--- src/rtl/timer_pkg.sv ---
// Shared definitions for the timer block: widths, prescaler limits,
// register map offsets and the counter write-select encoding.
package timer_pkg;

  localparam int CNT_W       = 64;
  localparam int DIV_W       = 4;
  localparam int DIV_VAL_MAX = 8;

  // Register map offsets used by the bus-facing wrapper of the timer.
  localparam logic [7:0] ADDR_CTRL   = 8'h00;
  localparam logic [7:0] ADDR_DIV    = 8'h04;
  localparam logic [7:0] ADDR_CNT_LO = 8'h08;
  localparam logic [7:0] ADDR_CNT_HI = 8'h0C;
  localparam logic [7:0] ADDR_STATUS = 8'h10;

  typedef enum logic [1:0] {
    WR_NONE = 2'b00,
    WR_LO   = 2'b01,
    WR_HI   = 2'b10,
    WR_BOTH = 2'b11
  } wr_sel_e;

  // Terminal prescaler count for exponent e: 2^e - 1 (e <= DIV_VAL_MAX fits 9 bits).
  function automatic logic [8:0] div_limit(input logic [DIV_W-1:0] exp_val);
    return 9'((9'd1 << exp_val) - 9'd1);
  endfunction

endpackage

--- src/rtl/timer_prescaler.sv ---
// Prescaler for the timer: divides the count rate by 2^div_val when div_en is
// set, and restarts whenever the divisor settings change.
module timer_prescaler
  import timer_pkg::*;
(
  input  logic             sys_clk,
  input  logic             sys_rst,
  input  logic             run,
  input  logic             clear,
  input  logic             div_en,
  input  logic [DIV_W-1:0] div_val,
  output logic             tick
);

  logic [7:0]       div_cnt;
  logic             div_en_q;
  logic [DIV_W-1:0] div_val_q;
  logic             changed;

  assign changed = (div_en != div_en_q) || (div_val != div_val_q);

  // A settings change restarts the period, so no divided tick is issued in
  // that cycle; with the prescaler bypassed every cycle ticks.
  assign tick = !div_en || (!changed && ({1'b0, div_cnt} == div_limit(div_val)));

  // Prescale counter and registered copies of the divisor settings.
  always_ff @(posedge sys_clk or posedge sys_rst) begin
    if (sys_rst) begin
      div_cnt   <= '0;
      div_en_q  <= 1'b0;
      div_val_q <= DIV_W'(1);
    end else begin
      div_en_q  <= div_en;
      div_val_q <= div_val;
      if (clear || changed) begin
        div_cnt <= '0;
      end else if (run) begin
        div_cnt <= tick ? '0 : div_cnt + 8'd1;
      end
    end
  end

endmodule

--- src/rtl/timer_counter.sv ---
// 64-bit free-running timer with prescaler, software clear/write and an
// optional debug halt (enabled by defining TIMER_HALT_EN).
module timer_counter #(
  parameter int CNT_W = timer_pkg::CNT_W,
  parameter int DIV_W = timer_pkg::DIV_W
) (
  input  logic             sys_clk,
  input  logic             sys_rst,
  input  logic             timer_en,
  input  logic             div_en,
  input  logic [DIV_W-1:0] div_val,
  input  logic             halt_req,
  input  logic             debug_mode,
  input  logic             counter_clear,
  input  logic [1:0]       counter_write_sel,
  input  logic [31:0]      counter_write_data,
  output logic [CNT_W-1:0] cnt_val,
  output logic             halt_ack_status
);

  logic              tick;
  logic              run;
  timer_pkg::wr_sel_e wr_sel;

  assign run    = timer_en && !halt_ack_status;
  assign wr_sel = timer_pkg::wr_sel_e'(counter_write_sel);

  timer_prescaler u_prescaler (
    .sys_clk (sys_clk),
    .sys_rst (sys_rst),
    .run     (run),
    .clear   (counter_clear || !timer_en),
    .div_en  (div_en),
    .div_val (div_val),
    .tick    (tick)
  );

`ifdef TIMER_HALT_EN
  // Halt acknowledge follows the qualified request with one cycle of latency.
  always_ff @(posedge sys_clk or posedge sys_rst) begin
    if (sys_rst) begin
      halt_ack_status <= 1'b0;
    end else begin
      halt_ack_status <= halt_req && debug_mode;
    end
  end
`else
  logic unused_halt;
  assign unused_halt     = halt_req ^ debug_mode;
  assign halt_ack_status = 1'b0;
`endif

  // Counter update: clear beats write, write beats (and swallows) increment.
  always_ff @(posedge sys_clk or posedge sys_rst) begin
    if (sys_rst) begin
      cnt_val <= '0;
    end else if (counter_clear) begin
      cnt_val <= '0;
    end else if (wr_sel != timer_pkg::WR_NONE) begin
      case (wr_sel)
        timer_pkg::WR_LO:   cnt_val[31:0]  <= counter_write_data;
        timer_pkg::WR_HI:   cnt_val[63:32] <= counter_write_data;
        timer_pkg::WR_BOTH: cnt_val        <= {counter_write_data, counter_write_data};
        default:            cnt_val        <= cnt_val;
      endcase
    end else if (run && tick) begin
      cnt_val <= cnt_val + CNT_W'(1);
    end
  end

endmodule

--- config.mk ---
export PLATFORM = ihp-sg13g2
export DESIGN_NAME = timer_counter
export DESIGN_NICKNAME = d
export VERILOG_FILES = /design/src/rtl/timer_pkg.sv /design/src/rtl/timer_prescaler.sv /design/src/rtl/timer_counter.sv
export SDC_FILE = /design/constraint.sdc
export NUM_CORES = 1
export LEC_CHECK = 0
export BUFFER_PORTS_ARGS = -buffer_cell sg13g2_buf_4
export CAP_MARGIN = 20
export CORE_AREA = 22 22 160 150
export CTS_BUF_LIST = sg13g2_buf_16
export DETAILED_ROUTE_END_ITERATION = 10
export DIE_AREA = 0 0 182 172
export PLACE_DENSITY = 0.89
export SETUP_SLACK_MARGIN = 0.5
export SYNTH_ARGS = -nofsm -noshare
export SYNTH_HDL_FRONTEND = slang
export SYNTH_HIERARCHICAL = 1
export SYNTH_SLANG_ARGS = --single-unit
--- constraint.sdc ---
create_clock -name sys_clk -period 2.6 [get_ports sys_clk]
set_input_delay 0 -clock sys_clk [delete_from_list [all_inputs] [get_ports sys_clk]]
set_output_delay 0 -clock sys_clk [all_outputs]
set_load 0.1 [all_outputs]
--- ihp-sg13g2_excerpts/config.mk ---
# Some lines of ihp-sg13g2/config.mk
# The design's config.mk overrides what is set with ?=.
export DONT_USE_CELLS += \
sg13g2_lgcp_1 \
sg13g2_sighold \
sg13g2_slgcp_1 \
sg13g2_dfrbp_2
export CORE_MARGIN ?= 17.5
export PLACE_DENSITY ?= 0.65
export MIN_ROUTING_LAYER    ?= Metal2
export MAX_ROUTING_LAYER    ?= Metal5
--- ihp-sg13g2_excerpts/tech.lef ---
# Some lines of ihp-sg13g2/lef/sg13g2_tech.lef
LAYER Metal1
  TYPE ROUTING ;
  DIRECTION HORIZONTAL ;
  PITCH 0.42 ;
  WIDTH 0.16 ;
END Metal1
LAYER Metal2
  TYPE ROUTING ;
  DIRECTION VERTICAL ;
  PITCH 0.48 ;
  WIDTH 0.20 ;
END Metal2
LAYER Metal3
  TYPE ROUTING ;
  DIRECTION HORIZONTAL ;
  PITCH 0.42 ;
  WIDTH 0.20 ;
END Metal3
LAYER Metal4
  TYPE ROUTING ;
  DIRECTION VERTICAL ;
  PITCH 0.48 ;
  WIDTH 0.20 ;
END Metal4
LAYER Metal5
  TYPE ROUTING ;
  DIRECTION HORIZONTAL ;
  PITCH 0.42 ;
  WIDTH 0.20 ;
END Metal5
# Some lines of ihp-sg13g2/lef/sg13g2_stdcell.lef
SITE CoreSite
  CLASS CORE ;
  SIZE 0.48 BY 3.78 ;
END CoreSite
--- ihp-sg13g2_excerpts/setRC.tcl ---
# Some lines of ihp-sg13g2/setRC.tcl
# Resistance in kohm and capacitance in pF, per um of wire. Final timing uses extracted values instead.
set_layer_rc -layer Metal2 -resistance 2.53519E-03 -capacitance 1.69121E-04
set_layer_rc -layer Metal3 -resistance 1.54329E-03 -capacitance 1.82832E-04
set_layer_rc -layer Metal4 -resistance 6.31424E-04 -capacitance 1.66454E-04
set_layer_rc -layer Metal5 -resistance 6.84051E-04 -capacitance 8.57431E-05
set_wire_rc -signal -resistance 2.07259E-03 -capacitance 1.73072E-04
set_wire_rc -clock -resistance 2.48603E-03 -capacitance 1.44812E-04
--- ihp-sg13g2_excerpts/cells.lib ---
/* Parts of the Liberty data used for synthesis and timing (excerpt, values as in the source). It
   holds, for a selection of cell families, the type with the most instances after synthesis (run
   1). Some cells of the worst setup path after synthesis (run 1) are included. Some of that path's
   arcs have their delay table, with only the index points near the path's slews and loads. Of an
   arc's conditions, only those that set its delay on the path are kept. The other tables are
   samples, cut to their first index points. Everything else is left out. */
/* ihp-sg13g2/lib/sg13g2_stdcell_typ_1p20V_25C.lib */
library (sg13g2_stdcell_typ_1p20V_25C) {
  delay_model : table_lookup;
  capacitive_load_unit (1,pf);
  leakage_power_unit : "1pW";
  time_unit : "1ns";
  voltage_unit : "1V";
  nom_temperature : 25;
  nom_voltage : 1.2;
  operating_conditions (sg13g2_stdcell_typ_1p20V_25C) {
    process : 1;
    temperature : 25;
    voltage : 1.2;
  }
  lu_table_template (TIMING_DELAY_7x7ds1) {
    variable_1 : input_net_transition;
    variable_2 : total_output_net_capacitance;
  }
  power_lut_template (passive_POWER_7x1ds1) {
    variable_1 : input_transition_time;
  }
  cell (sg13g2_a21o_1) {
    area : 12.7008;
    pin (X) {
      direction : "output";
      function : "((A1*A2)+B1)";
      timing () {
        related_pin : "B1";
        timing_sense : positive_unate;
        timing_type : combinational;
        when : "(A1 * !A2)";
        cell_fall (TIMING_DELAY_7x7ds1) {
          index_1 ("0.0186, 0.0966, 0.174");
          index_2 ("0.001, 0.0234");
          values ( \
            "0.0901402, 0.154753", \
            "0.12255, 0.187535", \
            "0.146158, 0.212662" \
          );
        }
      }
    }
    pin (A1) {
      direction : "input";
      capacitance : 0.00271758;
    }
    pin (A2) {
      direction : "input";
      capacitance : 0.00280734;
    }
    pin (B1) {
      direction : "input";
      capacitance : 0.00263163;
    }
  }
  cell (sg13g2_buf_16) {
    area : 45.36;
    pin (X) {
      direction : "output";
      function : "A";
      timing () {
        related_pin : "A";
        timing_sense : positive_unate;
        timing_type : combinational;
        cell_rise (TIMING_DELAY_7x7ds1) {
          index_1 ("0.3294, 0.6408, 1.263");
          index_2 ("0.001, 0.3744, 0.624");
          values ( \
            "0.153532, 0.234971, 0.278392", \
            "0.20233, 0.294003, 0.336776", \
            "0.267844, 0.375442, 0.419163" \
          );
        }
      }
    }
    pin (A) {
      direction : "input";
      capacitance : 0.0170499;
    }
  }
  cell (sg13g2_dfrbpq_1) {
    area : 48.9888;
    cell_leakage_power : 510.516;
    pin (Q) {
      direction : "output";
      function : "IQ";
    }
    pin (CLK) {
      direction : "input";
      capacitance : 0.00276968;
      internal_power () {
        rise_power (passive_POWER_7x1ds1) {
          index_1 ("0.0186, 0.0966");
          values ( \
            "0.0110468, 0.0106605" \
          );
        }
      }
    }
    pin (D) {
      direction : "input";
      capacitance : 0.00141962;
    }
    pin (RESET_B) {
      direction : "input";
      capacitance : 0.00508666;
    }
    ff (IQ,IQN) {
      clear : "RESET_B'";
      clocked_on : "CLK";
      next_state : "D";
    }
  }
  cell (sg13g2_nand2_1) {
    area : 7.2576;
    cell_leakage_power : 81.2456;
    pin (Y) {
      direction : "output";
      function : "!(A*B)";
    }
    pin (A) {
      direction : "input";
      capacitance : 0.00288593;
    }
    pin (B) {
      direction : "input";
      capacitance : 0.00297812;
    }
  }
  cell (sg13g2_nand4_1) {
    area : 10.8864;
    pin (Y) {
      direction : "output";
      function : "!(A*B*C*D)";
      timing () {
        related_pin : "B";
        timing_sense : negative_unate;
        timing_type : combinational;
        cell_fall (TIMING_DELAY_7x7ds1) {
          index_1 ("0.0186, 0.0966");
          index_2 ("0.001, 0.0234");
          values ( \
            "0.0712232, 0.249198", \
            "0.0971045, 0.281225" \
          );
        }
      }
    }
    pin (A) {
      direction : "input";
      capacitance : 0.00287103;
    }
    pin (B) {
      direction : "input";
      capacitance : 0.00301034;
    }
    pin (C) {
      direction : "input";
      capacitance : 0.00302907;
    }
    pin (D) {
      direction : "input";
      capacitance : 0.00299934;
    }
  }
  cell (sg13g2_nor2_1) {
    area : 7.2576;
    cell_leakage_power : 82.9235;
    pin (Y) {
      direction : "output";
      function : "!(A+B)";
    }
    pin (A) {
      direction : "input";
      capacitance : 0.00304068;
    }
    pin (B) {
      direction : "input";
      capacitance : 0.00291906;
    }
  }
  cell (sg13g2_nor4_2) {
    area : 21.7728;
    pin (Y) {
      direction : "output";
      function : "!(A+B+C+D)";
      timing () {
        related_pin : "C";
        timing_sense : negative_unate;
        timing_type : combinational;
        cell_rise (TIMING_DELAY_7x7ds1) {
          index_1 ("0.0186, 0.0966");
          index_2 ("0.001, 0.0468, 0.078");
          values ( \
            "0.0914896, 0.366506, 0.550948", \
            "0.115165, 0.392629, 0.577629" \
          );
        }
      }
    }
    pin (A) {
      direction : "input";
      capacitance : 0.00575888;
    }
    pin (B) {
      direction : "input";
      capacitance : 0.00571716;
    }
    pin (C) {
      direction : "input";
      capacitance : 0.00567206;
    }
    pin (D) {
      direction : "input";
      capacitance : 0.00553397;
    }
  }
  cell (sg13g2_o21ai_1) {
    area : 9.072;
    cell_leakage_power : 126.64;
    pin (Y) {
      direction : "output";
      function : "!((A1+A2)*B1)";
    }
    pin (A1) {
      direction : "input";
      capacitance : 0.00337155;
    }
    pin (A2) {
      direction : "input";
      capacitance : 0.0033406;
    }
    pin (B1) {
      direction : "input";
      capacitance : 0.00320963;
    }
  }
  cell (sg13g2_or4_1) {
    area : 14.5152;
    pin (X) {
      direction : "output";
      function : "(A+B+C+D)";
      timing () {
        related_pin : "C";
        timing_sense : positive_unate;
        timing_type : combinational;
        cell_fall (TIMING_DELAY_7x7ds1) {
          index_1 ("0.0186, 0.0966, 0.174, 0.3294");
          index_2 ("0.001, 0.0234");
          values ( \
            "0.166238, 0.252877", \
            "0.191865, 0.279143", \
            "0.213231, 0.301363", \
            "0.247228, 0.338341" \
          );
        }
      }
    }
    pin (A) {
      direction : "input";
      capacitance : 0.00258785;
    }
    pin (B) {
      direction : "input";
      capacitance : 0.00249715;
    }
    pin (C) {
      direction : "input";
      capacitance : 0.00246439;
    }
    pin (D) {
      direction : "input";
      capacitance : 0.00238229;
    }
  }
}
# Word level (Yosys, flattened, before mapping)
# Index checks and enable logic that the tools add are counted.
# classes
n_addsub,3
n_eq_ne,8
n_shift,1
mux,8
reduce_logical,16
# op_table
operator,n
$mux W64,3
$add A64 B1 Y64 const B,1
$mux W32,2
$mux W8,3
$eq A8 B9 Y1,1
$shl A1 B4 Y9 const A,1
$sub A9 B1 Y9 const B,1
$add A8 B1 Y8 const B,1
$ne A3 B3 Y1 const B,2
$eq A2 B2 Y1 const B,2
$logic_or A1 B1 Y1,4
$ne A4 B4 Y1,1
$reduce_and A2 Y1,2
$reduce_bool A2 Y1,2
$reduce_or A2 Y1,2
$logic_not A1 Y1,3
$reduce_bool A3 Y1,1
$eq A2 B1 Y1 const B,1
$logic_and A1 B1 Y1,2
$ne A1 B1 Y1,1
# word_totals
register_bits,77
in_bits,45
output_inout_bits,65
elab_cells,41

# Logic depth before layout (Yosys ltp)
# Gate-level depths: netlist (run 1).
# depth
word_depth,9
mapped_depth,14
mapped_depth_nobuf,12

# Modules after synthesis
# The synthesis (run 1) kept the hierarchy.
# by_module_without_submodules
mod,n_inst,cells_per_inst,area_per_inst_um2,seq_area_each_um2
timer_counter,1,570,7863.8,3135.3
timer_prescaler,1,89,1406.1,636.9

# Worst setup path before layout (run 1)
# No wires, ideal clock.
# synth_path
kind,register to register
from,reg cnt_val[31]
to,reg cnt_val[53]
setup_time_ps,119
t_arrival_ps,1773
required_ps,2481
setup_slack_ps,708
stages_incl_launch_ff,10
n_path_buf,3
synth_period_minus_slack_ps,1892
path_cell_list,dfrbpq_1 -> buf_16 -> nand4_1 -> or4_1 -> buf_4 -> or4_1 -> buf_4 -> nor4_2 -> mux2_1 -> a21o_1
# synth_via
elab_chain_cells,4
# synth_rtl
element,line_no,text
start: declaration,timer_counter.sv:17,"output logic [CNT_W-1:0] cnt_val,"
start signal: assignment,timer_counter.sv:61,timer_pkg::WR_LO: cnt_val[31:0] <= counter_write_data;
start signal: assignment,timer_counter.sv:63,"timer_pkg::WR_BOTH: cnt_val <= {counter_write_data, counter_write_data};"
start signal: assignment,timer_counter.sv:64,default: cnt_val <= cnt_val;
$add A64 B1 Y64,timer_counter.sv:67,cnt_val <= cnt_val + CNT_W'(1);
$mux W64,timer_counter.sv:66,end else if (run && tick) begin
$mux W64,timer_counter.sv:59,end else if (wr_sel != timer_pkg::WR_NONE) begin
$mux W64,timer_counter.sv:57,end else if (counter_clear) begin
# Every way passes these cells. The select of a mux whose other input is x is not followed.
# A chain may end at the register's enable or synchronous reset.

# Worst setup path after layout (run 1)
# layout_path
from,reg u_prescaler.div_cnt[0]
to,reg cnt_val[36]
# layout_via
elab_chain_cells,6
# layout_rtl
element,line_no,text
start: declaration,timer_prescaler.sv:15,logic [7:0] div_cnt;
start signal: assignment,timer_prescaler.sv:38,div_cnt <= tick ? '0 : div_cnt + 8'd1;
$eq A8 B9 Y1,timer_prescaler.sv:24,"assign tick = !div_en || (!changed && ({1'b0, div_cnt} == div_limit(div_val)));"
$logic_and A1 B1 Y1,timer_prescaler.sv:24,
$logic_or A1 B1 Y1,timer_prescaler.sv:24,
named net tick,timer_counter.sv:21,logic tick;
$logic_and A1 B1 Y1,timer_counter.sv:66,
$reduce_bool A3 Y1 (no line),--,
$reduce_and A2 Y1 (no line),--,
end signal: assignment,timer_counter.sv:63,
end signal: assignment,timer_counter.sv:64,
end signal: assignment,timer_counter.sv:67,
# The timed path passes the listed nets, and every way through them passes these cells.

# Use of the excerpt's cells after synthesis (run 1)
# synth_cells_by_type
cell,n,area_um2
o21ai_1,84,762.0
dfrbpq_1,77,3772.1
nor2_1,63,457.2
nand2_1,52,377.4
nand4_1,19,206.8
nor4_2,6,130.6
or4_1,6,87.1
a21o_1,4,50.8
buf_16,1,45.4
other types (29),347,3380.3
all cells,659,9269.9

# Worst setup path after synthesis (run 1), arc by arc
# No wires, ideal clock.
# synth_launch
kind,register to register
launch_clock_arrival_ns,0.0000
# synth_path_arcs
cell,arc,edges,in_slew_ns,load_pF,arc_delay_ns,out_arrival_ns
dfrbpq_1,CLK -> Q,rise -> rise,0.0000,0.1173,0.4730,0.4730
buf_16,A -> X,rise -> rise,0.4798,0.0233,0.1823,0.6553
nand4_1,B -> Y,rise -> fall,0.0406,0.0086,0.1391,0.7944
or4_1,C -> X,fall -> fall,0.1932,0.0036,0.2275,1.0219
buf_4,A -> X,fall -> fall,0.0458,0.0158,0.0858,1.1077
or4_1,C -> X,fall -> fall,0.0280,0.0036,0.1792,1.2869
buf_4,A -> X,fall -> fall,0.0438,0.0180,0.0864,1.3732
nor4_2,C -> Y,fall -> rise,0.0296,0.0051,0.1194,1.4927
mux2_1,S -> X,rise -> fall,0.1172,0.0026,0.1823,1.6750
a21o_1,B1 -> X,fall -> fall,0.0355,0.0014,0.0984,1.7734
# synth_capture
t_arrival_ns,1.7734
required_ns,2.4809
setup_slack_ns,0.7076

==> flow_summary.yaml, run 1 <==
global_routing:
  grt_max_degree: 17
  antenna_found_initial: 0
  grt_util_all_layers: 0.114
  gr-total-overflow: 0
  grt_pass1_vias: 5671
  grt_pass1_wl_mm: 40.2
finish:
  fill_cells: 757
  mostFrequentLayoutCells: "buf_4 (109), o21ai_1 (84), dfrbpq_1 (75)"
  drive_above_1_share: 0.191
  num_antenna_cells: 0
  layout.cells.non_filler: 827
  syn2layout_area_growth_pct: 29.5
  mostFrequentLayoutCell: "buf_4"
  nets: 871
die:
  fp.dieH_um: 172
  ios: 110
  die_area_mm2: 0.0313
  initial_core_util: 0.540
  rows: 33
  die_x_um: 182
  core_region_area_mm2: 0.0172
  taps: 0
logic_synthesis:
  netlist_area_mm2: 0.00927
  synth_comb_area_leader: "simple AND/OR/NAND/NOR gates"
  yosysWarnings: 4
  yosys-top-cells-area: "dfrbpq_1 (41%), o21ai_1 (8.2%), a22oi_1 (5.3%)"
  synth_compound_area_frac: 0.200
  synthMuxAreaShare: 0.00196
  yosys_register_bits: 77
  synthXorXnorAreaFrac: 0.0172
  synth_area_leader_cell: "dfrbpq_1"
  ys_seq_area_frac: 0.407
  yosys.area.top_type_share: 0.407
  synthSimpleGateAreaFrac: 0.304
  syn_nets: 704
  synthFlopType: "dfrbpq_1"
  synth_area_per_cell_um2: 14.1
  syn_inst: 659
  synth_cell_types: 38
clock_tree:
  clk_latency_ns: 0.21
  cts_max_path_buffers: 2
  cts_root_buffer: "buf_16"
  tritoncts: "built"
  path_clk_slew_ns: 0.02
  numClockSinks: 77
  h-tree-depth: 4
  numCtsBuffers: 17
timing:
  hold_violations: 0
  fin_tns_setup_ns: 0
  drv_fanout: 1
  relSlewSlack: 0.802
  slew_viol_final: 0
  maxClockFrequency_mhz: 501
  finClkSkew_ns: 0.00462
  setup_viol: 0
  rsz0062_at_grt: "yes"
  period_needed_ns: 2.00
  min_period_over_period: 0.768
  tightest_slew_ns: 0.498
placed_design:
  gp_congestion: 0.552
  portBuffers: 106
  post-dp-hpwl_mm: 19.6
  dp_cells: 780
outcome:
  outcome: "finished, violations left"
  violations: "fanout limit"
setup_path:
  ff2ff_setup_slack_ns: 0.60
  r2r_cells: 13
  end_kind: "flip-flop"
  slowest_stage: "dfrbpq_1"
  crit_top_cell: "nand3_1"
  crit_fanout: 8
  critPathMaxStageDelay_ns: 0.24
  start_kind: "flip-flop"
  worstPathArrival_ns: 2.09
  crit_type: "flip-flop to flip-flop"
  cp_cell_sequence: "and4_1 -> nand4_1 -> nor3_2 -> a21oi_2 -> nor3_1 -> nand2b_1 -> nand3b_1 -> and2_2 -> buf_2 -> nor2_1 -> nand3_1 -> or3_1 -> nand3_1"
  required_ns: 2.69
route:
  wl_mm: 26.6
  drc: 0
  vias: 6122
  drt_iter0_drc: 604
  first_pass_iters: 5
  ant_nets: 0
  wl_per_cell_um: 32.2
  vias_per_cell: 7.40
flow_run:
  maxCapViolCount: 0
hold_path:
  hold_class: "primary input to flip-flop"
  hold-path-cell-count: 3
power_and_ir_drop:
  total_power_mw: 3.74
  p_leak_nw: 427
  p_per_area_mw_per_mm2: 312
  peakVddDrop_v: 0.00935
==> stage by stage <==
stage	utilization	hold WS, ns	worst slack (ns)	instance area (µm²)
global route	0.699	0.00322	0.466	12000
floorplan	-	0.0322	0.708	9270
finish	0.699	0.0155	0.604	12000
detailed placement	0.628	0.0946	0.470	10800
global placement	0.628	0.0946	0.522	10800
CTS	0.694	0.00453	0.544	11900
==> cell families after synthesis <==
logic type             Yosys count
XOR/XNOR                        11
buffers and inverters           80
other                            1
flip-flops                      77
multiplexers                     1
AND/OR/NAND/NOR                299
AO/OA/AOI/OAI                  190
==> layer usage <==
metal   share of wire  routed length [µm]  global-route usage
Metal3           0.42               11200               0.161
Metal5         0.0029                  77                   0
Metal4           0.12                3130              0.0113
Metal2           0.46               12200               0.305
==> synthesized netlist by cell type, types with 7 or more instances <==
| cell type | n |
|---|---|
| nor2_1 | 63 |
| nand3_1 | 36 |
| inv_1 | 35 |
| o21ai_1 | 84 |
| a21oi_1 | 51 |
| nor2b_1 | 9 |
| buf_1 | 26 |
| and2_1 | 19 |
| and3_1 | 7 |
| nor4_1 | 9 |
| nand2_1 | 52 |
| a22oi_1 | 45 |
| and4_1 | 8 |
| xnor2_1 | 8 |
| nand4_1 | 19 |
| nor3_1 | 31 |
| dfrbpq_1 | 77 |
| buf_4 | 8 |
| nand2b_1 | 10 |
| buf_2 | 8 |
==> critical path: cells and delay by family, from the launching register on <==
| kind | cells | cell delay [ns] |
|---|---|---|
| AO/OA/AOI/OAI | 1 | 0.07 |
| buffers and inverters | 1 | 0.12 |
| AND/OR/NAND/NOR | 11 | 1.45 |
| flip-flops | 1 | 0.24 |
==> path summary, 6_finish.rpt <==
kind / from / to
worst max register to register: u_prescaler/div_cnt[0] / cnt_val[36]
min in group asynchronous: sys_rst / cnt_val[27]
worst min-delay path: counter_write_data[11] / cnt_val[43]
worst max-delay path: u_prescaler/div_cnt[0] / cnt_val[36]
worst min register to register: cnt_val[7] / cnt_val[7]
max in group asynchronous: sys_rst / cnt_val[36]
==> flip-flops by register name, indices dropped and copies added, names as in the netlist <==
| name | cells |
|---|---|
| u_prescaler/div_val_q | 4 |
| u_prescaler/div_cnt | 8 |
| cnt_val | 64 |
| u_prescaler/div_en_q | 1 |
==> power breakdown <==
| part | switching, mW | internal, mW | total, mW |
|---|---|---|---|
| registers | 0.0738 | 1.70 | 1.77 |
| clock network | 0.401 | 0.945 | 1.35 |
| logic | 0.440 | 0.184 | 0.625 |
| total | 0.915 | 2.83 | 3.74 |
==> timing repair <==
item	CTS	global route
setup buffers	3	5
setup endpoints to repair	3	44
hold buffers	19	0
pin swaps	1	4
gates resized for setup	0	13
hold endpoints to repair	22	0
==> layout make-up <==
cell class	count	area [µm²]	area share
clock buffers	17	771	0.0642
clock inverters	3	16.3	0.00136
inverters	36	198	0.0165
multi-input cells	501	4870	0.405
flip-flops and latches	77	3780	0.314
tie cells	1	7.26	0.000605
repair buffers	192	2370	0.197
Power figures use the tool's default switching activity.
==> run 2: changes to the inputs <==
Clock period 2.6 ns to 1.9 ns, I/O delays scaled along.
==> run 2 against run 1 <==
  * The run ends with fanout limit, setup timing unresolved
  * Final cell count grew 8.2%
  * Critical path depth up 2
  * Hold slack better by 0.0034 ns
  * Clock-buffer cell count unchanged
  * Global-route usage grew 0.85 points
  * Total power up 41%
  * Final area rose by 9.9%
  * Register-to-register slack worse by 0.68 ns
  * Core utilization grew 6.9 points
  * Non-clock buffer count grew 68
  * Clock skew is 0.0087 ns higher
  * Fmax is 0.89% higher
==> flow_summary.yaml, run 2 (same netlist as run 1, synthesis figures left out) <==
route:
  drt_iter0_drc: 833
  wl_per_cell_um: 36.7
  ant_nets: 0
  vias_per_cell: 7.75
  wl_mm: 32.9
  drc: 0
  first_pass_iters: 4
  vias: 6940
setup_path:
  r2r_cells: 15
  required_ns: 1.98
  cp_cell_sequence: "and4_1 -> nand4_1 -> nor3_2 -> a21oi_2 -> nor3_2 -> nand2b_2 -> nand2_2 -> buf_2 -> nor2_2 -> nor2b_2 -> buf_8 -> buf_16 -> buf_1 -> buf_1 -> o21ai_1"
  timing.rr.end: "cnt_val[14]"
  critPathLaunch: "u_prescaler/div_cnt[0]"
  rr_startpoint: "u_prescaler/div_cnt[0]"
  critPathMaxStageDelay_ns: 0.21
  start_kind: "flip-flop"
  ff2ff_setup_slack_ns: -0.08
  worstSetupEndpoint: "cnt_val[14]"
  crit_fanout: 7
  crit_type: "flip-flop to flip-flop"
  worstPathArrival_ns: 2.06
  end_kind: "flip-flop"
  slowest_stage: "dfrbpq_2"
timing:
  tightest_slew_ns: 0.499
  setup_viol: 11
  rsz0062_at_grt: "yes"
  slew_viol_final: 0
  drv_fanout: 1
  final.setup.worst_slack_ns: -0.0782
  maxClockFrequency_mhz: 505
  fin_tns_setup_ns: -0.463
  finClkSkew_ns: 0.0133
  period_needed_ns: 1.98
  min_period_over_period: 1.04
  hold_violations: 0
  relSlewSlack: 0.801
finish:
  mostFrequentLayoutCells: "buf_4 (107), buf_1 (97), o21ai_1 (84)"
  num_antenna_cells: 0
  largest_reg_flops: 64
  drive_above_1_share: 0.257
  register_area_mm2: 0.00378
  design_area_mm2: 0.0132
  fill_cells: 619
  nets: 939
  reg_top3: "cnt_val (64), u_prescaler/div_cnt (8), u_prescaler/div_val_q (4)"
  syn2layout_area_growth_pct: 42.3
  layout.cells.non_filler: 895
  multiInputGateArea_mm2: 0.00506
  mostFrequentLayoutCell: "buf_4"
  largest_register: "cnt_val"
die:
  die_x_um: 182
  ios: 110
  fp.dieH_um: 172
  die_area_mm2: 0.0313
  core_region_area_mm2: 0.0172
  taps: 0
  initial_core_util: 0.540
  rows: 33
clock_tree:
  clk_latency_ns: 0.22
  h-tree-depth: 4
  numCtsBuffers: 17
  numClockSinks: 77
  path_clk_slew_ns: 0.03
  cts_max_path_buffers: 2
  cts_root_buffer: "buf_16"
  tritoncts: "built"
power_and_ir_drop:
  p_int_mw: 3.93
  switching_share: 0.253
  p_per_area_mw_per_mm2: 399
  power.share.clock: 0.355
  total_power_mw: 5.27
  p_leak_nw: 391
  comb_power_share: 0.184
  power.net_switching_mw: 1.34
  p_seq_frac: 0.461
  peakVddDrop_v: 0.0103
placed_design:
  dp_cells: 792
  post-dp-hpwl_mm: 19.8
  portBuffers: 106
  postPlaceCellArea_mm2: 0.0110
  gp_congestion: 0.530
global_routing:
  grt_max_degree: 17
  grt_util_all_layers: 0.123
  gr-total-overflow: 0
  grt_pass1_vias: 5944
  antenna_found_initial: 0
  grt_pass1_wl_mm: 43.3
hold_path:
  hold_class: "primary input to flip-flop"
  hold-path-cell-count: 3
outcome:
  violations: "fanout limit, setup timing"
  outcome: "finished, violations left"
flow_run:
  maxCapViolCount: 0
[run 2: cell types whose count changed in the layout (fill, tap and decap cells not counted), sizes merged]
| cell | before | now |
|---|---|---|
| dlygate4sd3 | 19 | 13 |
| buf | 190 | 264 |
[run 2: power by group through the flow]
stage          sequential, mW  combinational, mW  clock [mW]
6_report                 2.43              0.972        1.87
5_1_grt                  2.43               1.01        1.94
4_1_cts                  2.42              0.894        1.86
3_5_place_dp             2.43              0.828           0
3_3_place_gp             2.42              0.814           0
2_1_floorplan            2.75              0.237           0
[run 2: critical path, delay by kind of cell (launching register included)]
kind / cells / cell delay [ns]
DFF: 1 / 0.21
AOI/OAI and AO/OA: 2 / 0.18
buffers and inverters: 5 / 0.43
and+or+nand+nor: 8 / 1.01
[run 2: final cells by class]
type / count / share of cell area
clock inverter: 3 / 0.00124
tie: 1 / 0.000550
multi-input combinational: 501 / 0.384
sequential: 77 / 0.287
timing repair buffer: 260 / 0.255
inverter: 36 / 0.0150
clock buffer: 17 / 0.0584
[run 2: worst min-delay path by stage]
stage	startpoint	endpoint	slack, ns
after floorplan	div_en	u_prescaler/div_en_q	0.03
after CTS	div_en	u_prescaler/div_en_q	-0.14
after global placement	div_val[2]	u_prescaler/div_val_q[2]	0.11
after global routing	counter_write_data[30]	cnt_val[30]	0.006
after detailed placement	div_en	u_prescaler/div_en_q	0.11
final	counter_write_data[30]	cnt_val[30]	0.02
[run 2: through the flow]
| step | util | hold slack (ns) | setup slack (ns) |
|---|---|---|---|
| 3_3_place_gp | 0.642 | 0.107 | 0.109 |
| 4_1_cts | 0.739 | -0.142 | 0.135 |
| 3_5_place_dp | 0.642 | 0.110 | 0.00457 |
| 5_1_grt | 0.768 | 0.00626 | -0.186 |
| 6_report | 0.768 | 0.0189 | -0.0782 |
| 2_1_floorplan | - | 0.0322 | 0.0669 |
[run 2: layer usage]
| layer | GRT usage | wire, µm |
|---|---|---|
| Metal5 | 0.00112 | 380 |
| Metal4 | 0.0143 | 5390 |
| Metal3 | 0.165 | 12400 |
| Metal2 | 0.336 | 14700 |
[run 2: repair_timing]
action | 4_1_cts | 5_1_grt
endpoints found under the setup margin | 64 | 65
hold buffers | 11 | 2
gates resized for setup | 58 | 34
pin swaps | 38 | 33
setup buffers | 40 | 30
hold endpoints to repair | 15 | 2
